This design was run with modified .lib files in place of the original ASAP7 PDK's. Gate delays, capacitances and power were changed (see the excerpt below), so these are not the results of the original ASAP7. The PDK's .lef, .gds and wire RC files are unchanged.

## config.mk

```make
export PLATFORM = asap7
export DESIGN_NAME = argmax_selector_flat
export DESIGN_NICKNAME = d
export VERILOG_FILES = /design/src/rtl/argmax_selector_pkg.sv /design/src/rtl/argmax_selector_if.sv /design/src/rtl/argmax_selector_score_compare.sv /design/src/rtl/argmax_selector.sv /design/src/flat_wrapper.sv
export SDC_FILE = /design/constraint.sdc
export NUM_CORES = 1
export LEC_CHECK = 0
export ABC_AREA = 1
export BUFFER_PORTS_ARGS = -buffer_cell BUFx2_ASAP7_75t_R
export CAP_MARGIN = 20
export CORE_ASPECT_RATIO = 1.2
export CORE_MARGIN = 2
export CORE_UTILIZATION = 47
export CORNER = WC
export DETAILED_ROUTE_END_ITERATION = 10
export GPL_TIMING_DRIVEN = 0
export PLACE_DENSITY = 0.66
export SLEW_MARGIN = 20
export SYNTH_ARGS = -nofsm -noshare
export SYNTH_HDL_FRONTEND = slang
export SYNTH_SLANG_ARGS = --single-unit
export WC_NLDM_LIB_FILES = /design/modified/asap7sc7p5t_AO_RVT_SS_nldm_211120.lib /design/modified/asap7sc7p5t_INVBUF_RVT_SS_nldm_220122.lib /design/modified/asap7sc7p5t_OA_RVT_SS_nldm_211120.lib /design/modified/asap7sc7p5t_SIMPLE_RVT_SS_nldm_211120.lib /design/modified/asap7sc7p5t_SEQ_RVT_SS_nldm_220123.lib
```

## constraint.sdc

```tcl
# times in ps, capacitances in fF
create_clock -name clk -period 1090 [get_ports clk]
set_clock_uncertainty 15 [all_clocks]
set_input_delay 218 -clock clk [delete_from_list [all_inputs] [get_ports clk]]
set_output_delay 218 -clock clk [all_outputs]
set_load 5 [all_outputs]
```

## src/rtl/argmax_selector_pkg.sv

```systemverilog
// Shared state encoding and sizing constants for the argmax selector.
package argmax_selector_pkg;
  typedef enum logic [1:0] {
    IDLE    = 2'd0,
    COLLECT = 2'd1,
    DONE    = 2'd2
  } state_t;

  localparam int unsigned IDX_W               = 4;
  localparam int unsigned DEFAULT_SCORE_WIDTH = 16;
  localparam int unsigned DEFAULT_NUM_CLASSES = 10;
endpackage

```

## src/rtl/argmax_selector_if.sv

```systemverilog
// Score stream and result bus of the argmax selector.
// ARGMAX_RUNNER_UP_EN adds runner_index and margin to the result side.
interface argmax_selector_if
  import argmax_selector_pkg::*;
#(
  parameter int unsigned SCORE_WIDTH = DEFAULT_SCORE_WIDTH
) ();
  logic                   start;
  logic                   score_valid;
  logic [SCORE_WIDTH-1:0] score_data;
  logic                   score_ready;
  logic                   busy;
  logic                   result_valid;
  logic [IDX_W-1:0]       result_index;
  logic [SCORE_WIDTH-1:0] result_score;
`ifdef ARGMAX_RUNNER_UP_EN
  logic [IDX_W-1:0]       runner_index;
  logic [SCORE_WIDTH-1:0] margin;

  modport master (
    output start, score_valid, score_data,
    input  score_ready, busy, result_valid, result_index, result_score,
    input  runner_index, margin
  );
  modport slave (
    input  start, score_valid, score_data,
    output score_ready, busy, result_valid, result_index, result_score,
    output runner_index, margin
  );
`else
  modport master (
    output start, score_valid, score_data,
    input  score_ready, busy, result_valid, result_index, result_score
  );
  modport slave (
    input  start, score_valid, score_data,
    output score_ready, busy, result_valid, result_index, result_score
  );
`endif
endinterface

```

## src/rtl/argmax_selector_score_compare.sv

```systemverilog
// Combinational magnitude comparator, signed or unsigned by parameter.
module score_compare #(
  parameter int unsigned SCORE_WIDTH    = 16,
  parameter bit          TwosComplement = 1'b1
) (
  input  logic [SCORE_WIDTH-1:0] a,
  input  logic [SCORE_WIDTH-1:0] b,
  output logic                   gt,
  output logic                   eq,
  output logic                   lt
);
  always_comb begin
    eq = (a == b);
    if (TwosComplement) begin
      gt = ($signed(a) > $signed(b));
      lt = ($signed(a) < $signed(b));
    end else begin
      gt = (a > b);
      lt = (a < b);
    end
  end
endmodule

```

## src/rtl/argmax_selector.sv

```systemverilog
// Streaming argmax over NUM_CLASSES scores with one shared comparator.
// ARGMAX_RUNNER_UP_EN adds runner-up index and saturated margin outputs.
module argmax_selector
  import argmax_selector_pkg::*;
#(
  parameter int unsigned SCORE_WIDTH    = DEFAULT_SCORE_WIDTH,
  parameter int unsigned NUM_CLASSES    = DEFAULT_NUM_CLASSES,
  parameter bit          TwosComplement = 1'b1
) (
  input  logic              clk,
  input  logic              rst,
  argmax_selector_if.slave  bus
);
  state_t                 state;
  logic [IDX_W-1:0]       count;
  logic [SCORE_WIDTH-1:0] run_max;
  logic [IDX_W-1:0]       run_idx;
  logic [SCORE_WIDTH-1:0] nxt_max;
  logic [IDX_W-1:0]       nxt_idx;
  logic                   accept;
  logic                   last;
  logic                   gt_max;
  logic                   eq_max;
  logic                   lt_max;
  logic                   unused_cmp;

  assign accept     = bus.score_valid & bus.score_ready;
  assign last       = (count == IDX_W'(NUM_CLASSES - 1));
  assign unused_cmp = ^{lt_max, eq_max};

  score_compare #(.SCORE_WIDTH(SCORE_WIDTH), .TwosComplement(TwosComplement)) u_cmp_max (
    .a(bus.score_data), .b(run_max), .gt(gt_max), .eq(eq_max), .lt(lt_max)
  );

  // Strict greater-than keeps the lower index on ties.
  always_comb begin
    nxt_max = run_max;
    nxt_idx = run_idx;
    if (count == '0 || gt_max) begin
      nxt_max = bus.score_data;
      nxt_idx = count;
    end
  end

`ifdef ARGMAX_RUNNER_UP_EN
  logic [SCORE_WIDTH-1:0] run_ru;
  logic [IDX_W-1:0]       run_ru_idx;
  logic                   ru_ok;
  logic [SCORE_WIDTH-1:0] nxt_ru;
  logic [IDX_W-1:0]       nxt_ru_idx;
  logic                   nxt_ru_ok;
  logic                   gt_ru;
  logic                   eq_ru;
  logic                   lt_ru;
  logic                   unused_ru;
  logic [SCORE_WIDTH:0]   diff;
  logic [SCORE_WIDTH-1:0] nxt_margin;

  assign unused_ru = ^{eq_ru, lt_ru};

  score_compare #(.SCORE_WIDTH(SCORE_WIDTH), .TwosComplement(TwosComplement)) u_cmp_ru (
    .a(bus.score_data), .b(run_ru), .gt(gt_ru), .eq(eq_ru), .lt(lt_ru)
  );

  // Scores equal to the running max are skipped so the runner-up stays
  // strictly below the winner; ru_ok marks whether one has been seen yet.
  always_comb begin
    nxt_ru     = run_ru;
    nxt_ru_idx = run_ru_idx;
    nxt_ru_ok  = ru_ok;
    if (count == '0) begin
      nxt_ru     = bus.score_data;
      nxt_ru_idx = '0;
      nxt_ru_ok  = 1'b0;
    end else if (gt_max) begin
      nxt_ru     = run_max;
      nxt_ru_idx = run_idx;
      nxt_ru_ok  = 1'b1;
    end else if (!eq_max && (!ru_ok || gt_ru)) begin
      nxt_ru     = bus.score_data;
      nxt_ru_idx = count;
      nxt_ru_ok  = 1'b1;
    end
  end

  always_comb begin
    if (TwosComplement)
      diff = {nxt_max[SCORE_WIDTH-1], nxt_max} - {nxt_ru[SCORE_WIDTH-1], nxt_ru};
    else
      diff = {1'b0, nxt_max} - {1'b0, nxt_ru};
    nxt_margin = diff[SCORE_WIDTH] ? '1 : diff[SCORE_WIDTH-1:0];
  end
`endif

  always_ff @(posedge clk or posedge rst) begin
    if (rst) begin
      state            <= IDLE;
      count            <= '0;
      run_max          <= '0;
      run_idx          <= '0;
      bus.score_ready  <= 1'b0;
      bus.busy         <= 1'b0;
      bus.result_valid <= 1'b0;
      bus.result_index <= '0;
      bus.result_score <= '0;
`ifdef ARGMAX_RUNNER_UP_EN
      run_ru           <= '0;
      run_ru_idx       <= '0;
      ru_ok            <= 1'b0;
      bus.runner_index <= '0;
      bus.margin       <= '0;
`endif
    end else begin
      case (state)
        IDLE, DONE: begin
          if (bus.start) begin
            state            <= COLLECT;
            count            <= '0;
            bus.score_ready  <= 1'b1;
            bus.busy         <= 1'b1;
            bus.result_valid <= 1'b0;
          end
        end
        COLLECT: begin
          if (accept) begin
            run_max <= nxt_max;
            run_idx <= nxt_idx;
            count   <= count + 1'b1;
`ifdef ARGMAX_RUNNER_UP_EN
            run_ru     <= nxt_ru;
            run_ru_idx <= nxt_ru_idx;
            ru_ok      <= nxt_ru_ok;
`endif
            if (last) begin
              state            <= DONE;
              bus.score_ready  <= 1'b0;
              bus.busy         <= 1'b0;
              bus.result_valid <= 1'b1;
              bus.result_index <= nxt_idx;
              bus.result_score <= nxt_max;
`ifdef ARGMAX_RUNNER_UP_EN
              bus.runner_index <= nxt_ru_idx;
              bus.margin       <= nxt_margin;
`endif
            end
          end
        end
        default: state <= IDLE;
      endcase
    end
  end
endmodule
```

## src/flat_wrapper.sv

```systemverilog
// flat-port wrapper written by rule: the top's interface ports become plain ports
module argmax_selector_flat import argmax_selector_pkg::*;
#(
  parameter int unsigned SCORE_WIDTH    = DEFAULT_SCORE_WIDTH,
  parameter int unsigned NUM_CLASSES    = DEFAULT_NUM_CLASSES,
  parameter bit          TwosComplement = 1'b1
)
  (clk, rst, bus_start, bus_score_valid, bus_score_data, bus_score_ready, bus_busy, bus_result_valid, bus_result_index, bus_result_score);
  argmax_selector_if #(.SCORE_WIDTH(SCORE_WIDTH)) bus_i ();
  input  logic clk;
  input  logic rst;
  input wire logic [$bits(bus_i.start)-1:0] bus_start;
  input wire logic [$bits(bus_i.score_valid)-1:0] bus_score_valid;
  input wire logic [$bits(bus_i.score_data)-1:0] bus_score_data;
  output wire logic [$bits(bus_i.score_ready)-1:0] bus_score_ready;
  output wire logic [$bits(bus_i.busy)-1:0] bus_busy;
  output wire logic [$bits(bus_i.result_valid)-1:0] bus_result_valid;
  output wire logic [$bits(bus_i.result_index)-1:0] bus_result_index;
  output wire logic [$bits(bus_i.result_score)-1:0] bus_result_score;
  assign bus_i.start = bus_start;
  assign bus_i.score_valid = bus_score_valid;
  assign bus_i.score_data = bus_score_data;
  assign bus_score_ready = bus_i.score_ready;
  assign bus_busy = bus_i.busy;
  assign bus_result_valid = bus_i.result_valid;
  assign bus_result_index = bus_i.result_index;
  assign bus_result_score = bus_i.result_score;
  argmax_selector #(.SCORE_WIDTH(SCORE_WIDTH), .NUM_CLASSES(NUM_CLASSES), .TwosComplement(TwosComplement)) u_core (.clk(clk), .rst(rst), .bus(bus_i));
endmodule
```

## asap7_excerpts/config.mk

```make
# Some lines of asap7/config.mk
# The design's config.mk overrides what is set with ?=.
export DONT_USE_CELLS          = *x1p*_ASAP7* *xp*_ASAP7*
export DONT_USE_CELLS          += SDF* ICG*
export MIN_ROUTING_LAYER       ?= M2
export MIN_CLK_ROUTING_LAYER   ?= M4
export MAX_ROUTING_LAYER       ?= M7
```

## asap7_excerpts/tech.lef

```lef
# Some lines of asap7/lef/asap7_tech_1x_201209.lef
LAYER M2
  TYPE ROUTING ;
  DIRECTION HORIZONTAL ;
  WIDTH 0.018 ;
  PITCH 0.045 0.036 ;
END M2
LAYER M3
  TYPE ROUTING ;
  DIRECTION VERTICAL ;
  PITCH 0.036 ;
  WIDTH 0.018 ;
END M3
LAYER M4
  TYPE ROUTING ;
  DIRECTION HORIZONTAL ;
  PITCH 0.048 ;
  WIDTH 0.024 ;
END M4
LAYER M5
  TYPE ROUTING ;
  DIRECTION VERTICAL ;
  PITCH 0.048 ;
  WIDTH 0.024 ;
END M5
LAYER M6
  TYPE ROUTING ;
  DIRECTION HORIZONTAL ;
  PITCH 0.064 ;
  WIDTH 0.032 ;
END M6
LAYER M7
  TYPE ROUTING ;
  DIRECTION VERTICAL ;
  PITCH 0.064 ;
  WIDTH 0.032 ;
  TYPE ROUTING ;
  DIRECTION VERTICAL ;
END M7
# Some lines of asap7/lef/asap7sc7p5t_28_R_1x_220121a.lef
SITE asap7sc7p5t
  CLASS CORE ;
  SIZE 0.054 BY 0.270 ;
END asap7sc7p5t
```

## asap7_excerpts/setRC.tcl

```tcl
# Some lines of asap7/setRC.tcl
# Resistance in kohm and capacitance in fF, per um of wire. Final timing uses extracted values instead.
set_layer_rc -layer M2 -resistance 4.62311E-02 -capacitance 1.84542E-01
set_layer_rc -layer M3 -resistance 3.63251E-02 -capacitance 1.53955E-01
set_layer_rc -layer M4 -resistance 2.03083E-02 -capacitance 1.89434E-01
set_layer_rc -layer M5 -resistance 1.93005E-02 -capacitance 1.71593E-01
set_layer_rc -layer M6 -resistance 1.18619E-02 -capacitance 1.76146E-01
set_layer_rc -layer M7 -resistance 1.25311E-02 -capacitance 1.47030E-01
set_wire_rc -signal -resistance 3.23151E-02 -capacitance 1.73323E-01
set_wire_rc -clock -resistance 5.13971E-02 -capacitance 1.44549E-01
```

## asap7_excerpts/modified/cells.lib

```liberty
/* modified .lib: these are not the original PDK's values */
/* An excerpt, not the whole library; the values are the modified ones that the flow read. Cells:
   for some kinds of gate, the type with the most total area after synthesis of the first run. It
   also covers part of the worst setup path after layout of the first run. Delay tables are given
   for some arcs of that path, cut to the rows and columns near its slews and loads. Of an arc's
   conditions, only those that set its delay on the path are kept. Further tables are examples, with
   their first few index points only. Units and nominal conditions, the same in each file, are given
   once. Everything else is left out. */
/* /design/modified/asap7sc7p5t_AO_RVT_SS_nldm_211120.lib (modified) */
library (asap7sc7p5t_AO_RVT_SS_nldm_211120) {
  delay_model : table_lookup;
  capacitive_load_unit (1,ff);
  leakage_power_unit : "1pW";
  time_unit : "1ps";
  voltage_unit : "1V";
  nom_voltage : 0.63;
  lu_table_template (delay_template_7x7_x1) {
    variable_1 : input_net_transition;
    variable_2 : total_output_net_capacitance;
  }
  cell (AOI21x1_ASAP7_75t_R) {
    area : 0.11664;
    leakage_power () {
      value : 1193.79;
    }
    pin (Y) {
      direction : output;
      function : "(!A1 * !B) + (!A2 * !B)";
      max_capacitance : 23.04;
      timing () {
        related_pin : "A2";
        timing_sense : negative_unate;
        timing_type : combinational;
        cell_fall (delay_template_7x7_x1) {
          index_1 ("10, 20, 40");
          index_2 ("0.72, 1.44, 2.88");
          values ( \
            "18.9591, 23.9758, 33.896", \
            "22.9431, 28.131, 38.0821", \
            "29.0776, 35.164, 46.2585" \
          );
        }
      }
    }
    pin (A1) {
      direction : input;
      capacitance : 0.998566;
    }
    pin (A2) {
      direction : input;
      capacitance : 0.858791;
    }
    pin (B) {
      direction : input;
      capacitance : 1.03436;
    }
  }
}
/* /design/modified/asap7sc7p5t_INVBUF_RVT_SS_nldm_220122.lib (modified) */
library (asap7sc7p5t_INVBUF_RVT_SS_nldm_211120) {
  lu_table_template (delay_template_7x7_x1) {
    variable_1 : input_net_transition;
    variable_2 : total_output_net_capacitance;
  }
  cell (BUFx2_ASAP7_75t_R) {
    area : 0.0729;
    leakage_power () {
      value : 1527.58;
    }
    pin (Y) {
      direction : output;
      function : "A";
      max_capacitance : 92.16;
    }
    pin (A) {
      direction : input;
      capacitance : 0.6078;
    }
  }
  cell (BUFx4f_ASAP7_75t_R) {
    area : 0.11664;
    pin (Y) {
      direction : output;
      function : "A";
      max_capacitance : 184.32;
      timing () {
        related_pin : "A";
        timing_sense : positive_unate;
        timing_type : combinational;
        cell_fall (delay_template_7x7_x1) {
          index_1 ("20, 40, 80");
          index_2 ("5.76, 11.52");
          values ( \
            "36.7309, 44.7007", \
            "43.855, 51.819", \
            "54.8469, 63.0792" \
          );
        }
      }
    }
    pin (A) {
      direction : input;
      capacitance : 1.13833;
    }
  }
  cell (INVx1_ASAP7_75t_R) {
    area : 0.04374;
    leakage_power () {
      value : 417.223;
    }
    pin (Y) {
      direction : output;
      function : "!A";
      max_capacitance : 46.08;
      timing () {
        related_pin : "A";
        timing_sense : negative_unate;
        timing_type : combinational;
        cell_rise (delay_template_7x7_x1) {
          index_1 ("80, 160");
          index_2 ("1.44, 2.88, 5.76");
          values ( \
            "63.7227, 88.3655, 124.853", \
            "84.714, 119.147, 170.311" \
          );
        }
      }
    }
    pin (A) {
      direction : input;
      capacitance : 0.700307;
    }
  }
}
/* /design/modified/asap7sc7p5t_OA_RVT_SS_nldm_211120.lib (modified) */
library (asap7sc7p5t_OA_RVT_SS_nldm_211120) {
  lu_table_template (delay_template_7x7_x1) {
    variable_1 : input_net_transition;
    variable_2 : total_output_net_capacitance;
  }
  power_lut_template (power_template_7x7_x1) {
    variable_1 : input_transition_time;
    variable_2 : total_output_net_capacitance;
  }
  cell (OAI21x1_ASAP7_75t_R) {
    area : 0.11664;
    leakage_power () {
      value : 878.237;
    }
    pin (Y) {
      direction : output;
      function : "(!A1 * !A2) + (!B)";
      max_capacitance : 46.08;
      timing () {
        related_pin : "B";
        timing_sense : negative_unate;
        timing_type : combinational;
        when : "(!A1 * A2)";
        cell_fall (delay_template_7x7_x1) {
          index_1 ("20, 40, 80");
          index_2 ("1.44, 2.88");
          values ( \
            "25.9006, 34.3224", \
            "33.7878, 43.4518", \
            "44.8071, 57.7004" \
          );
        }
      }
      internal_power () {
        related_pin : "B";
        when : "(!A1 * A2)";
        rise_power (power_template_7x7_x1) {
          index_1 ("5, 10");
          index_2 ("0.72, 1.44, 2.88");
          values ( \
            "0.275932, 0.279384, 0.282414", \
            "0.271027, 0.274472, 0.279357" \
          );
        }
      }
    }
    pin (A1) {
      direction : input;
      capacitance : 1.07965;
    }
    pin (A2) {
      direction : input;
      capacitance : 0.918085;
    }
    pin (B) {
      direction : input;
      capacitance : 1.22594;
    }
  }
}
/* /design/modified/asap7sc7p5t_SIMPLE_RVT_SS_nldm_211120.lib (modified) */
library (asap7sc7p5t_SIMPLE_RVT_SS_nldm_211120) {
  lu_table_template (delay_template_7x7_x1) {
    variable_1 : input_net_transition;
    variable_2 : total_output_net_capacitance;
  }
  power_lut_template (power_template_7x7_x1) {
    variable_1 : input_transition_time;
    variable_2 : total_output_net_capacitance;
  }
  cell (AND3x1_ASAP7_75t_R) {
    area : 0.08748;
    leakage_power () {
      value : 663.432;
    }
    pin (Y) {
      direction : output;
      function : "(A * B * C)";
      max_capacitance : 46.08;
      timing () {
        related_pin : "A";
        timing_sense : positive_unate;
        timing_type : combinational;
        cell_rise (delay_template_7x7_x1) {
          index_1 ("5, 10, 20");
          index_2 ("0.72, 1.44, 2.88");
          values ( \
            "59.2243, 69.998, 88.6889", \
            "61.4598, 72.1701, 90.9144", \
            "66.5842, 77.3259, 96.0571" \
          );
        }
      }
    }
    pin (A) {
      direction : input;
      capacitance : 0.565128;
    }
    pin (B) {
      direction : input;
      capacitance : 0.526467;
    }
    pin (C) {
      direction : input;
      capacitance : 0.525653;
    }
  }
  cell (MAJx2_ASAP7_75t_R) {
    area : 0.13122;
    leakage_power () {
      value : 1991.08;
    }
    pin (Y) {
      direction : output;
      function : "(A * B) + (A * C) + (B * C)";
      max_capacitance : 92.16;
      timing () {
        related_pin : "B";
        timing_sense : positive_unate;
        timing_type : combinational;
        when : "(!A * C)";
        cell_rise (delay_template_7x7_x1) {
          index_1 ("80, 160");
          index_2 ("1.44, 2.88");
          values ( \
            "62.2146, 68.6569", \
            "78.65, 85.3676" \
          );
        }
      }
    }
    pin (A) {
      direction : input;
      capacitance : 0.617027;
    }
    pin (B) {
      direction : input;
      capacitance : 1.16132;
    }
    pin (C) {
      direction : input;
      capacitance : 0.979709;
    }
  }
  cell (NAND2x1_ASAP7_75t_R) {
    area : 0.08748;
    leakage_power () {
      value : 407.96;
    }
    pin (Y) {
      direction : output;
      function : "(!A) + (!B)";
      max_capacitance : 46.08;
      timing () {
        related_pin : "B";
        timing_sense : negative_unate;
        timing_type : combinational;
        cell_rise (delay_template_7x7_x1) {
          index_1 ("40, 80, 160");
          index_2 ("0.72, 1.44, 2.88");
          values ( \
            "31.8856, 40.555, 54.127", \
            "42.4669, 54.2508, 72.6232", \
            "56.9552, 73.2445, 98.716" \
          );
        }
      }
      internal_power () {
        related_pin : "B";
        rise_power (power_template_7x7_x1) {
          index_1 ("5, 10");
          index_2 ("0.72, 1.44, 2.88");
          values ( \
            "0.246186, 0.253886, 0.259488", \
            "0.236075, 0.245717, 0.252395" \
          );
        }
      }
    }
    pin (A) {
      direction : input;
      capacitance : 0.804662;
    }
    pin (B) {
      direction : input;
      capacitance : 0.804266;
    }
  }
  cell (NOR2x1_ASAP7_75t_R) {
    area : 0.08748;
    leakage_power () {
      value : 838.569;
    }
    pin (Y) {
      direction : output;
      function : "(!A * !B)";
      max_capacitance : 46.08;
      timing () {
        related_pin : "A";
        timing_sense : negative_unate;
        timing_type : combinational;
        cell_rise (delay_template_7x7_x1) {
          index_1 ("5, 10, 20");
          index_2 ("0.72, 1.44, 2.88");
          values ( \
            "25.7977, 34.4004, 51.418", \
            "28.8171, 37.4836, 54.5711", \
            "34.0441, 42.7753, 59.9668" \
          );
        }
      }
    }
    pin (A) {
      direction : input;
      capacitance : 1.06243;
    }
    pin (B) {
      direction : input;
      capacitance : 1.07989;
    }
  }
  cell (OR2x2_ASAP7_75t_R) {
    area : 0.08748;
    leakage_power () {
      value : 937.43;
    }
    pin (Y) {
      direction : output;
      function : "(A) + (B)";
      max_capacitance : 92.16;
      timing () {
        related_pin : "A";
        timing_sense : positive_unate;
        timing_type : combinational;
        cell_rise (delay_template_7x7_x1) {
          index_1 ("5, 10");
          index_2 ("1.44, 2.88");
          values ( \
            "26.5047, 31.896", \
            "28.418, 33.8042" \
          );
        }
      }
    }
    pin (A) {
      direction : input;
      capacitance : 0.487225;
    }
    pin (B) {
      direction : input;
      capacitance : 0.501426;
    }
  }
  cell (TIEHIx1_ASAP7_75t_R) {
    area : 0.04374;
    leakage_power () {
      value : 0.620686;
    }
    pin (H) {
      direction : output;
      function : "1";
    }
  }
}
/* /design/modified/asap7sc7p5t_SEQ_RVT_SS_nldm_220123.lib (modified) */
library (asap7sc7p5t_SEQ_RVT_SS_nldm_220123) {
  lu_table_template (delay_template_7x7) {
    variable_1 : input_net_transition;
    variable_2 : total_output_net_capacitance;
  }
  power_lut_template (passive_power_template_7x1) {
    variable_1 : input_transition_time;
  }
  cell (DFFASRHQNx1_ASAP7_75t_R) {
    area : 0.37908;
    leakage_power () {
      value : 2642.9;
    }
    pin (QN) {
      direction : output;
      function : "IQN";
      max_capacitance : 46.08;
      timing () {
        related_pin : "CLK";
        timing_sense : non_unate;
        timing_type : rising_edge;
        cell_fall (delay_template_7x7) {
          index_1 ("40, 80, 160");
          index_2 ("2.88, 5.76, 11.52");
          values ( \
            "146.597, 172.466, 213.69", \
            "160.524, 186.42, 227.649", \
            "180.256, 206.155, 247.41" \
          );
        }
      }
    }
    pin (CLK) {
      direction : input;
      capacitance : 0.503419;
      internal_power () {
        when : "(!D * !RESETN * !SETN * !QN)";
        rise_power (passive_power_template_7x1) {
          index_1 ("5, 10, 20");
          values ( \
            "0.216513, 0.21491, 0.21237" \
          );
        }
      }
    }
    pin (D) {
      direction : input;
      capacitance : 0.612261;
    }
    pin (RESETN) {
      direction : input;
      capacitance : 0.816669;
    }
    pin (SETN) {
      direction : input;
      capacitance : 1.19064;
    }
    ff (IQN,IQNN) {
      clear : "!SETN";
      clocked_on : "CLK";
      next_state : "!D";
      preset : "!RESETN";
    }
  }
}
```

# results with the modified .lib
# After elaboration in Yosys (flattened, before gate mapping)
# Index checks and enable logic that the tools add are counted.
[totals]
out_inout_bits = 23
wordCells = 44
regBits = 48
[op_classes]
n_bitwise = 1
reduce_logical = 10
order_cmp = 1
add_sub_neg = 1
n_eq_ne = 6
mux = 17
[ops]
columns = ["op", "count"]
rows = [
  ["greater-than comparator 16 bit", 1],
  ["two-way mux 16 bit", 1],
  ["two-way mux 4 bit", 3],
  ["AND reduction 3 bit", 3],
  ["one-hot mux 4 bit (2 select lines)", 1],
  ["two-way mux 1 bit", 6],
  ["two-way mux 2 bit", 3],
  ["adder 4 x 1 -> 4 bit (second input constant)", 1],
  ["equality test 4 bit (second input constant)", 1],
  ["zero test 4 bit", 1],
  ["!= test 2 x 1 -> 1 bit (second input constant)", 2],
  ["one-hot mux 1 bit (2 select lines)", 2],
  ["one-hot mux 2 bit (2 select lines)", 1],
  ["AND reduction 4 bit", 1],
  ["equality test 2 x 1 -> 1 bit (second input constant)", 1],
  ["equality test 2 bit (second input constant)", 1],
  ["zero test 2 bit", 1],
  ["!= test 2 bit (second input constant)", 1],
  ["AND reduction 2 bit", 1],
  ["nonzero test 2 bit", 1],
  ["OR reduction 2 bit", 1],
  ["bitwise AND 1 bit", 1],
  ["logical OR 1 bit", 1],
]

# Longest topological paths before layout
# Gate-level depths: netlist of the first run.
[logic_depth]
ltp_word = 4
depth_mapped = 13
depth_no_buf = 11

# Hierarchy
# Synthesis of the first run repeated with hierarchy kept, for this count alone.
[unflattened]
hier_cells = 400
area_unflattened_um2 = 50.491
[modules_own_cells]
columns = ["module", "instances", "cells_per_inst", "area_each_um2"]
rows = [
  ["argmax_selector", 1, 286, 40.372],
  ["score_compare", 1, 114, 10.119],
]

# Worst setup path after synthesis of the first run
# No wires, ideal clock.
[synth_timing]
path_kind = "input -> register"
startpoint = "input bus_score_data[14]"
endpoint = "register u_core.run_max[2]"
arrival_ps = 680.3
setup_ps = 53.2
n_path_buf = 2
setup_slack_ps = 341.6
cell_stages = 13
cell_sequence = "OR2x2 -> NAND2x1 -> OR2x2 -> OR2x2 -> OR2x6 -> OAI21x1 -> INVx2 -> OAI21x1 -> BUFx6f -> BUFx12f -> NAND3x2 -> NAND2x2 -> OAI21x1"
[synth_via]
elab_chain_cells = 3
[synth_rtl]
columns = ["element", "line", "rtl"]
rows = [
  ["from (decl)", "flat_wrapper.sv:14", "input wire logic [$bits(bus_i.score_data)-1:0] bus_score_data;"],
  ["greater-than comparator 16 bit", "argmax_selector_score_compare.sv:15", "gt = ($signed(a) > $signed(b));"],
  ["logical OR 1 bit", "argmax_selector.sv:39", "if (count == '0 || gt_max) begin"],
  ["two-way mux 16 bit", "argmax_selector.sv:39", ""],
  ["to (signal assigned)", "argmax_selector.sv:126", "run_max <= nxt_max;"],
  ["to (decl)", "argmax_selector.sv:16", "logic [SCORE_WIDTH-1:0] run_max;"],
]
# Every way passes these cells.
# A chain may end at the register's enable or synchronous reset.

# Worst setup path after layout of the first run
[layout_timing]
startpoint = "register u_core.run_max[6]"
endpoint = "register u_core.run_max[1]"
[layout_via]
elab_chain_cells = 3
[layout_rtl]
columns = ["element", "line"]
rows = [
  ["greater-than comparator 16 bit", "argmax_selector_score_compare.sv:15"],
  ["logical OR 1 bit", "argmax_selector.sv:39"],
  ["two-way mux 16 bit", "argmax_selector.sv:39"],
]
# Every way passes these cells.

# Use of the excerpt's cells after synthesis of the first run
[synth_cell_usage]
columns = ["lib_cell", "count", "total_area_um2"]
rows = [
  ["DFFASRHQNx1", 48, 18.196],
  ["OAI21x1", 70, 8.165],
  ["NAND2x1", 77, 6.736],
  ["OR2x2", 40, 3.499],
  ["INVx1", 59, 2.581],
  ["BUFx2", 12, 0.875],
  ["AOI21x1", 6, 0.700],
  ["MAJx2", 4, 0.525],
  ["AND3x1", 3, 0.262],
  ["BUFx4f", 2, 0.233],
  ["NOR2x1", 2, 0.175],
  ["TIEHIx1", 1, 0.044],
  ["types not in the excerpt (14)", 56, 8.835],
  ["total", 380, 50.826],
]

# Worst setup path after layout of the first run, arc by arc
# Loads are pin plus wire capacitance. Wire resistance can move a delay away from a plain table lookup.
[layout_path_start]
path_kind = "register -> register"
launch_clock_arrival_ps = 90.0
[layout_path_arcs]
columns = ["lib_cell", "arc", "edges", "wire_delay_in_ps", "input_slew_ps", "output_load_fF", "arc_delay_ps", "t_out_ps"]
rows = [
  ["DFFASRHQNx1", "CLK -> QN", "rise -> fall", 0.0, 47.5, 4.39, 162.5, 252.5],
  ["INVx1", "A -> Y", "fall -> rise", 0.5, 97.6, 2.23, 82.9, 335.9],
  ["MAJx2", "B -> Y", "rise -> rise", 0.1, 102.2, 1.40, 66.5, 402.5],
  ["OAI21x1", "B -> Y", "rise -> fall", 0.1, 23.3, 2.62, 34.2, 436.8],
  ["INVx2", "A -> Y", "fall -> rise", 0.2, 44.2, 2.41, 43.4, 480.5],
  ["OAI21x1", "B -> Y", "rise -> fall", 0.2, 51.2, 1.94, 40.5, 521.2],
  ["NAND2x1", "B -> Y", "fall -> rise", 0.1, 44.7, 0.91, 35.5, 556.8],
  ["AOI21x1", "A2 -> Y", "rise -> fall", 0.1, 39.8, 1.41, 34.9, 591.7],
  ["BUFx6f", "A -> Y", "fall -> fall", 0.1, 54.7, 11.26, 48.9, 640.7],
  ["BUFx4f", "A -> Y", "fall -> fall", 1.1, 28.9, 11.50, 46.1, 687.9],
  ["OAI21x1", "A2 -> Y", "fall -> rise", 2.3, 40.1, 1.68, 39.4, 729.6],
  ["NAND2x2", "A -> Y", "rise -> fall", 0.1, 66.6, 2.33, 33.7, 763.4],
  ["OAI21x1", "A2 -> Y", "fall -> rise", 0.2, 38.7, 0.85, 31.3, 794.9],
]
[layout_capture]
arrival_ps = 794.9
required_ps = 1123.8
setup_slack_ps = 328.9

# results with the modified .lib
==> results of run 1 <==
==> through the flow <==
step	std cells	util	power [W]	worst slack [ps]
2_1_floorplan	427	-	0.000282	342
3_3_place_gp	551	0.561	0.000312	209
3_5_place_dp	555	0.568	0.000314	262
4_1_cts	563	0.575	0.000340	328
5_1_grt	563	0.575	0.000352	296
6_report	563	0.575	0.000337	329
==> layout make-up <==
| class | instances | area (µm²) |
|---|---|---|
| fillers | 594 | 44.2 |
| multi-input cells | 251 | 28.1 |
| flip-flops and latches | 48 | 18.2 |
| repair buffers | 46 | 3.73 |
| inverters | 62 | 2.81 |
| well taps | 82 | 2.39 |
| tie cells | 48 | 2.10 |
| plain buffers | 18 | 1.75 |
| clock buffers | 5 | 0.510 |
| clock inverters | 3 | 0.262 |
==> state kept, by name, indices dropped and copies added, names as in the netlist <==
signal / flops
u_core.count: 4
u_core.run_max: 16
u_core.state: 2
u_core.bus.result_score: 16
u_core.bus.busy: 1
u_core.bus.result_index: 4
u_core.bus.result_valid: 1
u_core.run_idx: 4
==> logic make-up (layout without fill, tap and decap cells) <==
group | after synthesis | in the layout | synth area share
AO/OA/AOI/OAI | 83 | 83 | 0.188
adder cells (fa/ha/maj) | 4 | 4 | 0.0103
buffers and inverters | 80 | 134 | 0.0886
flip-flops | 48 | 48 | 0.358
other | 1 | 48 | 0.000861
AND/OR/NAND/NOR | 164 | 164 | 0.354
==> layout by cell type (no fill, tap or decap) <==
| master | n |
|---|---|
| NAND2x1 | 77 |
| INVx4 | 1 |
| INVx2 | 4 |
| AND3x1 | 3 |
| OR2x6 | 1 |
| NOR2x1 | 2 |
| BUFx10 | 2 |
| DFFASRHQNx1 | 48 |
| BUFx4f | 3 |
| INVx6 | 1 |
| BUFx12f | 1 |
| OR5x1 | 1 |
| OAI22x1 | 1 |
| NAND3x1 | 10 |
| TIEHIx1 | 48 |
| AND2x2 | 1 |
| OA21x2 | 2 |
| OR2x2 | 40 |
| INVx3 | 2 |
| BUFx2 | 54 |
| NAND2x2 | 13 |
| MAJx2 | 4 |
| BUFx4 | 5 |
| NAND3x2 | 10 |
| INVx1 | 57 |
| BUFx6f | 3 |
| AO21x1 | 4 |
| OR3x1 | 6 |
| AOI21x1 | 6 |
| BUFx3 | 1 |
| OAI21x1 | 70 |
==> per-layer routing <==
layer	global-route usage	part of all wire
M6	0	0
M4	0.0172	0.059
M2	0.122	0.38
M5	0.0146	0.029
M7	0	0
M3	0.124	0.53
==> worst paths after layout <==
path | start | to | slack, ps | cells after the start
max | u_core.run_max[6] | u_core.run_max[1] | 329 | 12
min | rst | u_core.bus.result_score[15] | 118 | 2
max reg2reg | u_core.run_max[6] | u_core.run_max[1] | 329 | 12
min reg2reg | u_core.run_idx[0] | u_core.run_idx[0] | 119 | 2
max in group asynchronous | rst | u_core.run_max[2] | 832 | 3
min in group clk | u_core.run_idx[0] | u_core.run_idx[0] | 119 | 2
==> power groups by stage <==
stage | logic, W | clock network [W] | registers, W
CTS | 0.000226 | 0.0000266 | 0.0000882
finish | 0.000223 | 0.0000259 | 0.0000879
detailed placement | 0.000225 | 0 | 0.0000896
global placement | 0.000222 | 0 | 0.0000896
global route | 0.000234 | 0.0000280 | 0.0000895
floorplan | 0.000194 | 0 | 0.0000878
==> metrics.yaml, run 1 <==
outcome:
  outcome: "complete, no violations"
die:
  placementRows: 41
  start_util: 0.489
  core_um2: 104
  io_pins: 43
  die_area_um2: 208
  die_width_um: 13.5
  dieHeight_um: 15.4
logic_synthesis:
  ys_seq_area_frac: 0.358
  yosysTopAreaCellShare: 0.358
  ys_seq_elements: 48
  synth_common_cells: "77 x NAND2x1, 70 x OAI21x1, 59 x INVx1, 48 x DFFASRHQNx1, 40 x OR2x2"
  synth_cells: 380
  yosys_most_used_dff: "DFFASRHQNx1"
  syn_area_per_cell_um2: 0.134
  yosys_warnings: 1
  synth_area_um2: 50.8
  synth-async-reset-ratio: 1.00
  synthTopCellsByArea: "DFFASRHQNx1 36%, OAI21x1 16%, NAND2x1 13%, OR2x2 6.9%, NAND3x2 5.7%"
  synth_cell_types: 26
  synth_area_leader_cell: "DFFASRHQNx1"
  yosysMostFrequentCell: "NAND2x1"
grt:
  grt.total_usage: 0.0575
  grt_start_max_net_pins: 17
  grt_pass1_vias: 3342
  grt_pass1_wl_um: 1590
  grt_overflow_total: 0
placement:
  dp_hpwl_um: 763
  gp_congestion: 0.542
  place_area_um2: 59.1
  portBuffers: 42
drt:
  m2Wirelength_um: 359
  drcViolationCount: 0
  wl_um: 944
  m4_length_um: 56
  firstDrtPassIters: 4
  vias: 3256
  drt.antenna.violating_nets: 0
  wl_per_cell_um: 1.68
  first_iter_violations: 51
  m3_wirelength_um: 500
  vias_per_cell: 5.78
clock_tree:
  cts_buffers: 5
  path_clk_slew_ps: 51
  h-tree-depth: 2
  cts.hold.buffers_added: 0
  post_cts_resized: 0
  clock_latency_ps: 92
  root_buffer: "BUFx4"
  ctsLongestPathBuffers: 2
  cts.sinks: 48
  cts_setup_buffers: 0
  cts_tree: "built"
layout:
  layout.nets: 500
  area_growth_pct: 17.7
  fin_area_um2: 59.8
  drive_gt1_frac: 0.308
  diodes: 0
power:
  cellLeakagePower_nw: 298
  swShare: 0.458
  power_density_nw_per_um2: 5630
  p_int_w: 0.000182
  pwr-share-clk: 0.077
  vdd_ir_drop_max_mv: 1.96
  combPwrFrac: 0.662
  p_seq_frac: 0.261
  netSwitchingPower_w: 0.000154
sta:
  period_share: 0.698
  fmaxAchievable_mhz: 1310
  holdWs_ps: 118
  tightest_slew_ps: 141
  setup_tns_ps: 0
  rsz0062_at_grt: "false"
  slew_violations: 0
  period_needed_ps: 761
  max-slew-margin-rel: 0.559
  finalHoldViolations: 0
  setup_viol: 0
setup_path:
  max_stage_delay_ps: 163
  critical_path_buf_inv_count: 4
  path_delay_family: "buffers and inverters"
  arrival_ps: 795
  slowest_stage: "DFFASRHQNx1"
  worstPathRequired_ps: 1124
  cp-start-kind: "register"
  crit_type: "register to register"
  critPathCaptureType: "register"
  crit_top_cell: "OAI21x1"
  cp_cell_sequence: "INVx1 > MAJx2 > OAI21x1 > INVx2 > OAI21x1 > NAND2x1 > AOI21x1 > BUFx6f > BUFx4f > OAI21x1 > NAND2x2 > OAI21x1"
  crit_fanout: 10
hold_path:
  hp-class: "primary input to asynchronous set/reset pin"
job:
  maxCapViolCount: 0
No activity file was read; power rests on OpenSTA's default activity.
==> run 2: changes to the inputs <==
Settings changed: ABC_AREA 1 to 0, PLACE_DENSITY 0.66 to 0.67.
Clock period 1090 ps to 790 ps, I/O delays scaled along.
# results with the modified .lib
==> run 2 against run 1 <==
- the run now ends with negative setup slack unresolved
- setup slack worse by 390 ps
- final cell count down 15%
- synthesized cell count down 26%
- combinational power up 8%
- first-iteration DRC count up 35%
- total power up 17%
- sequential share of layout area up 4.8 points
- sequential cell count unchanged
- clock power up 49%
- fmax down 11%
- largest cell class unchanged
- largest power group unchanged
==> metrics.yaml, run 2 <==
logic_synthesis:
  ys_seq_area_frac: 0.458  # was 0.358
  syn_area_per_cell_um2: 0.140  # was 0.134 µm²
  yosysMostFrequentCell: "DFFASRHQNx1"  # was NAND2x1
  yosys_most_used_dff: "DFFASRHQNx1"  # unchanged
  synth_common_cells: "48 x DFFASRHQNx1, 47 x INVx1, 38 x AO21x1, 24 x AND3x1, 19 x NOR2x1"  # was 77 x NAND2x1, 70 x OAI21x1, 59 x INVx1, 48 x DFFASRHQNx1, 40 x OR2x2
  synth_cell_types: 29  # was 26
  ys_seq_elements: 48  # unchanged
  synth_area_um2: 39.7  # was 50.8 µm²
  yosysTopAreaCellShare: 0.458  # was 0.358
  yosys_warnings: 1  # unchanged
  synthTopCellsByArea: "DFFASRHQNx1 46%, AO21x1 8.4%, OA22x2 5.9%, AND3x1 5.3%, INVx1 5.2%"  # was DFFASRHQNx1 36%, OAI21x1 16%, NAND2x1 13%, OR2x2 6.9%, NAND3x2 5.7%
  synth_cells: 283  # was 380
  synth_area_leader_cell: "DFFASRHQNx1"  # unchanged
  synth-async-reset-ratio: 1.00  # unchanged
sta:
  max-slew-margin-rel: 0.536  # was 0.559
  fmaxAchievable_mhz: 1180  # was 1310 MHz
  period_needed_ps: 850  # was 761 ps
  setup_viol: 39  # was 0
  fin_ws_ps: -60.5  # was 329 ps
  tightest_slew_ps: 149  # was 141 ps
  period_share: 1.08  # was 0.698
  finalHoldViolations: 0  # unchanged
  holdWs_ps: 33.9  # was 118 ps
  rsz0062_at_grt: "true"  # was false
  slew_violations: 0  # unchanged
layout:
  final_cell_mix: "66 x BUFx2, 48 x DFFASRHQNx1, 48 x TIEHIx1, 46 x INVx1, 38 x AO21x1"  # was 77 x NAND2x1, 70 x OAI21x1, 57 x INVx1, 54 x BUFx2
  fin_area_um2: 51.7  # was 59.8 µm²
  top_regs: "u_core.bus.result_score (16), u_core.run_max (16)"  # unchanged
  area_growth_pct: 30.1  # was 17.7%
  nFillCells: 445  # was 594
  register_area_um2: 18.2  # unchanged
  layout.nets: 423  # was 500
  layout_commonest_cell: "BUFx2"  # was NAND2x1
  diodes: 0  # unchanged
  finish.utilization: 0.639  # was 0.575
  multiInputGateArea_um2: 18.7  # was 28.1 µm²
  drive_gt1_frac: 0.366  # was 0.308
drt:
  drcViolationCount: 0  # unchanged
  m3_wirelength_um: 445  # was 500 µm
  m4_length_um: 67  # was 56 µm
  wl_um: 872  # was 944 µm
  m2Wirelength_um: 324  # was 359 µm
  wl_per_cell_um: 1.83  # was 1.68 µm
  firstDrtPassIters: 3  # was 4
  vias_per_cell: 6.26  # was 5.78
  drt.antenna.violating_nets: 0  # unchanged
  first_iter_violations: 69  # was 51
  vias: 2979  # was 3256
  routed.top_layer: "M5"  # unchanged
grt:
  grt_pass1_vias: 2816  # was 3342
  grt_pass1_wl_um: 1400  # was 1590 µm
  grt.total_usage: 0.0619  # was 0.0575
  grt_overflow_total: 0  # unchanged
  grt_start_max_net_pins: 17  # unchanged
die:
  die_width_um: 12.4  # was 13.5 µm
  dieHeight_um: 14.1  # was 15.4 µm
  placementRows: 36  # was 41
  die_area_um2: 174  # was 208 µm²
  io_pins: 43  # unchanged
  start_util: 0.491  # was 0.489
  core_um2: 80.8  # was 104 µm²
placement:
  portBuffers: 42  # unchanged
  place_area_um2: 47.7  # was 59.1 µm²
  dp_hpwl_um: 621  # was 763 µm
  gp_congestion: 0.598  # was 0.542
power:
  swShare: 0.393  # was 0.458
  netSwitchingPower_w: 0.000154  # about the same
  p_seq_frac: 0.290  # was 0.261
  p_total_w: 0.000393  # was 0.000337 W
  power_density_nw_per_um2: 7600  # was 5630 nW/µm²
  pwr-share-clk: 0.099  # was 0.077
  cellLeakagePower_nw: 331  # was 298 nW
  vdd_ir_drop_max_mv: 1.99  # was 1.96 mV
  combPwrFrac: 0.611  # was 0.662
  p_int_w: 0.000238  # was 0.000182 W
job:
  maxCapViolCount: 0  # unchanged
clock_tree:
  root_buffer: "BUFx2"  # was BUFx4
  path_clk_slew_ps: 82  # was 51 ps
  clock_latency_ps: 96  # was 92 ps
  cts.sinks: 48  # unchanged
  cts_buffers: 5  # unchanged
  h-tree-depth: 2  # unchanged
  cts.hold.buffers_added: 0  # unchanged
  cts_tree: "built"  # unchanged
  ctsLongestPathBuffers: 2  # unchanged
setup_path:
  arrival_ps: 896  # was 795 ps
  reg2reg_depth: 10  # was 12
  timing.rr.end: "u_core.run_max[10]"  # was u_core.run_max[1]
  r2r_start: "u_core.run_max[11]"  # was u_core.run_max[6]
  worstPathRequired_ps: 835  # was 1124 ps
  cp-start-kind: "register"  # unchanged
  crit_fanout: 10  # unchanged
  critPathCaptureType: "register"  # unchanged
  crit_type: "register to register"  # unchanged
  reg2reg_setup_slack_ps: -60  # was 329 ps
outcome:
  outcome: "finished, violations left"  # was complete, no violations
  violations: "negative setup slack"
hold_path:
  hp-class: "primary input to asynchronous set/reset pin"  # unchanged
## run 2: cell families (layout without fill, tap and decap cells)
group | count (synthesis) | after routing | share of synthesized area
compound gates | 79 | 79 | 0.222
xor+xnor | 13 | 13 | 0.0529
fa+ha+maj | 2 | 2 | 0.00661
buf+inv | 62 | 136 | 0.0793
flops | 48 | 48 | 0.458
other cells | 1 | 48 | 0.00110
simple gates | 78 | 78 | 0.180
## run 2: worst max-delay path: stages (launching register included)
cell,delay (ps)
DFFASRHQNx1,132
BUFx3,43
XOR2x2,89
AND5x2,119
AND4x1,103
AOI22x1,46
AOI22x1,66
BUFx6f,48
BUFx6f,34
AND3x1,71
AO21x1,48
## run 2: cell type report
| type | count | area share |
|---|---|---|
| tie cells | 48 | 0.0406 |
| repair buffers | 67 | 0.115 |
| multi-input cells | 172 | 0.363 |
| plain buffers | 14 | 0.0319 |
| clock buffers | 7 | 0.0150 |
| flip-flops and latches | 48 | 0.352 |
| inverters | 47 | 0.0406 |
| well taps | 72 | 0.0406 |
| clock inverters | 1 | 0.00198 |
## run 2: worst max-delay path by stage
stage | end | start | slack (ps) | cells past startpoint
after detailed placement | u_core.run_max[4] | bus_score_data[13] | -160 | 9
after floorplan | u_core.run_max[5] | u_core.run_max[13] | -83 | 8
final | u_core.run_max[10] | u_core.run_max[11] | -60 | 10
after global placement | u_core.run_max[3] | bus_score_data[13] | -155 | 9
after global routing | u_core.run_max[5] | u_core.run_max[13] | -78 | 9
after CTS | u_core.run_max[5] | u_core.run_max[11] | -50 | 10
## run 2: routing by layer
layer / vias to the layer above / track usage
M7: - / 0
M6: 0 / 0
M1: 1132 / -
M2: 1656 / 0.131
M5: 0 / 0.0185
M4: 36 / 0.0189
M3: 155 / 0.132
## run 2: repair_timing
| action | in CTS | in global routing |
|---|---|---|
| endpoints found under the setup margin | 39 | 39 |
| endpoints found under the hold margin | 0 | 0 |
| setup buffers | 15 | 4 |
| gates cloned | 3 | 0 |
| gates resized for setup | 27 | 4 |
| pin swaps | 21 | 18 |
## run 2: stage by stage
step	setup TNS, ps	setup slack (ps)	cells
after CTS	-1511	-50.1	473
after global routing	-2457	-78.2	476
after floorplan	-2706	-83.3	330
final	-1775	-60.5	476
after detailed placement	-5612	-160	447
after global placement	-5869	-155	444
## run 2: power groups by stage
stage | clock (W) | sequential [W] | combinational, W
after CTS | 0.0000393 | 0.000114 | 0.000234
after global routing | 0.0000408 | 0.000116 | 0.000250
final | 0.0000387 | 0.000114 | 0.000240
after floorplan | 0 | 0.000116 | 0.000155
after detailed placement | 0 | 0.000119 | 0.000189
after global placement | 0 | 0.000119 | 0.000187
==> run 3: changes to the inputs <==
Settings changed: CELL_PAD_IN_SITES_DETAIL_PLACEMENT from default to 1, CELL_PAD_IN_SITES_GLOBAL_PLACEMENT from default to 1, CORE_UTILIZATION 47 to 46, PLACE_DENSITY 0.67 to 0.79.
# results with the modified .lib
==> run 3 against run 2 <==
- the flow still finishes with violations (negative setup slack)
- total power fell by 1.6%
- global-route usage rose by 0.47 points
- register-to-register slack barely moved
- largest power group unchanged
==> metrics.yaml, run 3 (same netlist as run 2, synthesis figures left out) <==
setup_path:
  crit_top_cell: "BUFx3"
  cp-start-kind: "register"  # unchanged
  arrival_ps: 895  # was 896 ps
  slowest_stage: "DFFASRHQNx1"  # unchanged
  path_delay_family: "simple AND/OR/NAND/NOR gates"  # unchanged
  worstPathRequired_ps: 834  # was 835 ps
  cp_cell_sequence: "XOR2x2 > AND5x2 > AND3x1 > AO32x1 > AOI22x1 > BUFx3 > NAND2x2 > BUFx3 > BUFx6f > AO21x1"  # was BUFx3 > XOR2x2 > AND5x2 > AND4x1 > AOI22x1 > AOI22x1 > BUFx6f > BUFx6f > AND3x1 > AO21x1
  critPathCaptureType: "register"  # unchanged
  max_stage_delay_ps: 145  # was 132 ps
  crit_type: "register to register"  # unchanged
  crit_fanout: 6  # was 10
  r2r_start: "u_core.run_max[11]"  # unchanged
  cp-startpoint: "u_core.run_max[11]"  # unchanged
  critical_path_buf_inv_count: 3  # unchanged
layout:
  top_regs: "u_core.bus.result_score (16), u_core.run_max (16)"  # unchanged
  register_area_um2: 18.2  # unchanged
  layout_commonest_cell: "BUFx2"  # unchanged
  area_growth_pct: 29.4  # was 30.1%
  multiInputGateArea_um2: 18.6  # was 18.7 µm²
  diodes: 0  # unchanged
  finish.utilization: 0.611  # was 0.639
  nFillCells: 659  # was 445
  layout.nets: 424  # was 423
  final_cell_mix: "68 x BUFx2, 48 x DFFASRHQNx1, 48 x TIEHIx1, 46 x INVx1, 38 x AO21x1"  # was 66 x BUFx2, 48 x DFFASRHQNx1, 48 x TIEHIx1, 46 x INVx1, 38 x AO21x1
  drive_gt1_frac: 0.363  # was 0.366
  final_cell_count_no_fill: 479  # was 476
outcome:
  outcome: "finished, violations left"  # unchanged
  violations: "negative setup slack"  # unchanged
power:
  cellLeakagePower_nw: 325  # was 331 nW
  power_density_nw_per_um2: 7520  # was 7600 nW/µm²
  vdd_ir_drop_max_mv: 1.88  # was 1.99 mV
drt:
  m2Wirelength_um: 323  # was 324 µm
  vias_per_cell: 6.27  # was 6.26
  drcViolationCount: 0  # unchanged
  drt.antenna.violating_nets: 0  # unchanged
  wl_um: 954  # was 872 µm
  first_iter_violations: 108  # was 69
  vias: 3005  # was 2979
  firstDrtPassIters: 4  # was 3
  wl_per_cell_um: 1.99  # was 1.83 µm
  m3_wirelength_um: 511  # was 445 µm
  m4_length_um: 67  # unchanged
die:
  io_pins: 43  # unchanged
  die_area_um2: 177  # was 174 µm²
  dieHeight_um: 14.2  # was 14.1 µm
  die_width_um: 12.5  # was 12.4 µm
  placementRows: 37  # was 36
  start_util: 0.472  # was 0.491
  core_um2: 84.2  # was 80.8 µm²
placement:
  portBuffers: 42  # unchanged
  gp_congestion: 0.590  # was 0.598
  dp.cells: 449  # was 447
  dp_hpwl_um: 679  # was 621 µm
sta:
  setup_tns_ps: -1888  # was -1775 ps
  fin_ws_ps: -61.0  # was -60.5 ps
  finalHoldViolations: 0  # unchanged
  rsz0062_at_grt: "true"  # unchanged
  tightest_slew_ps: 154  # was 149 ps
  setup_viol: 39  # unchanged
  fmaxAchievable_mhz: 1180  # about the same
  slew_violations: 0  # unchanged
  period_share: 1.08  # about the same
  max-slew-margin-rel: 0.518  # was 0.536
  period_needed_ps: 851  # was 850 ps
clock_tree:
  cts.hold.buffers_added: 0  # unchanged
  path_clk_slew_ps: 74  # was 82 ps
  ctsLongestPathBuffers: 2  # unchanged
  cts.sinks: 48  # unchanged
  root_buffer: "BUFx2"  # unchanged
  clock_latency_ps: 94  # was 96 ps
  cts_tree: "built"  # unchanged
  cts_buffers: 5  # unchanged
  h-tree-depth: 2  # unchanged
job:
  maxCapViolCount: 0  # unchanged
grt:
  grt_pass1_vias: 2984  # was 2816
  grt_overflow_total: 0  # unchanged
  grt_start_max_net_pins: 17  # unchanged
  grt.total_usage: 0.0665  # was 0.0619
  grt_pass1_wl_um: 1480  # was 1400 µm
hold_path:
  hp-class: "primary input to asynchronous set/reset pin"  # unchanged
==> run 3: cell count changes in the layout (fill, tap and decap cells not counted), sizes merged <==
| cell | delta |
|---|---|
| INV | -1 |
| BUF | +2 |
==> run 3: metal layers <==
layer	up-vias	GRT usage	share of wire
M4	44	0.0175	0.070
M1	1134	-	-
M3	158	0.147	0.54
M2	1669	0.131	0.34
M5	0	0.0268	0.056
M6	0	0	0
M7	-	0	0
==> run 3: metrics by stage <==
step / hold WS, ps / instance area (µm²) / setup WS (ps) / power (W)
3_5_place_dp: 107 / 47.7 / -161 / 0.000309
6_report: 43.4 / 51.4 / -61.0 / 0.000386
5_1_grt: 33.9 / 51.4 / -87.7 / 0.000400
3_3_place_gp: 105 / 47.2 / -155 / 0.000306
4_1_cts: 41.7 / 50.9 / -41.5 / 0.000378
2_1_floorplan: 100 / 41.9 / -83.3 / 0.000271
==> run 3: what timing repair did <==
action	CTS	global route
gates resized for setup	20	9
setup buffers	20	1
pin swaps	20	20
gates cloned	1	1
setup endpoints to repair	39	39
==> run 3: worst paths after layout <==
path	slack, ps	end	cells past startpoint
worst max-delay path	-61	u_core.run_max[10]	10
worst min-delay path	43	u_core.bus.result_score[12]	2
worst max register to register	-61	u_core.run_max[10]	10
worst min register to register	101	u_core.run_idx[0]	1
max in group asynchronous	565	u_core.bus.result_index[0]	4
min in group clk	67	u_core.state[1]	3
==> run 3: area by class of cell <==
type                    instances  area share
clock buffers                   8      0.0133
inverters                      47      0.0409
repair buffers                 68       0.115
plain buffers                  14      0.0321
well taps                      74      0.0420
multi-input cells             172       0.362
tie cells                      48      0.0409
flip-flops and latches         48       0.354
==> run 3: report_power, final <==
part	internal [W]	switching (W)
clock network	0.0000124	0.0000197
registers	0.0000933	0.0000203
logic	0.000127	0.000113
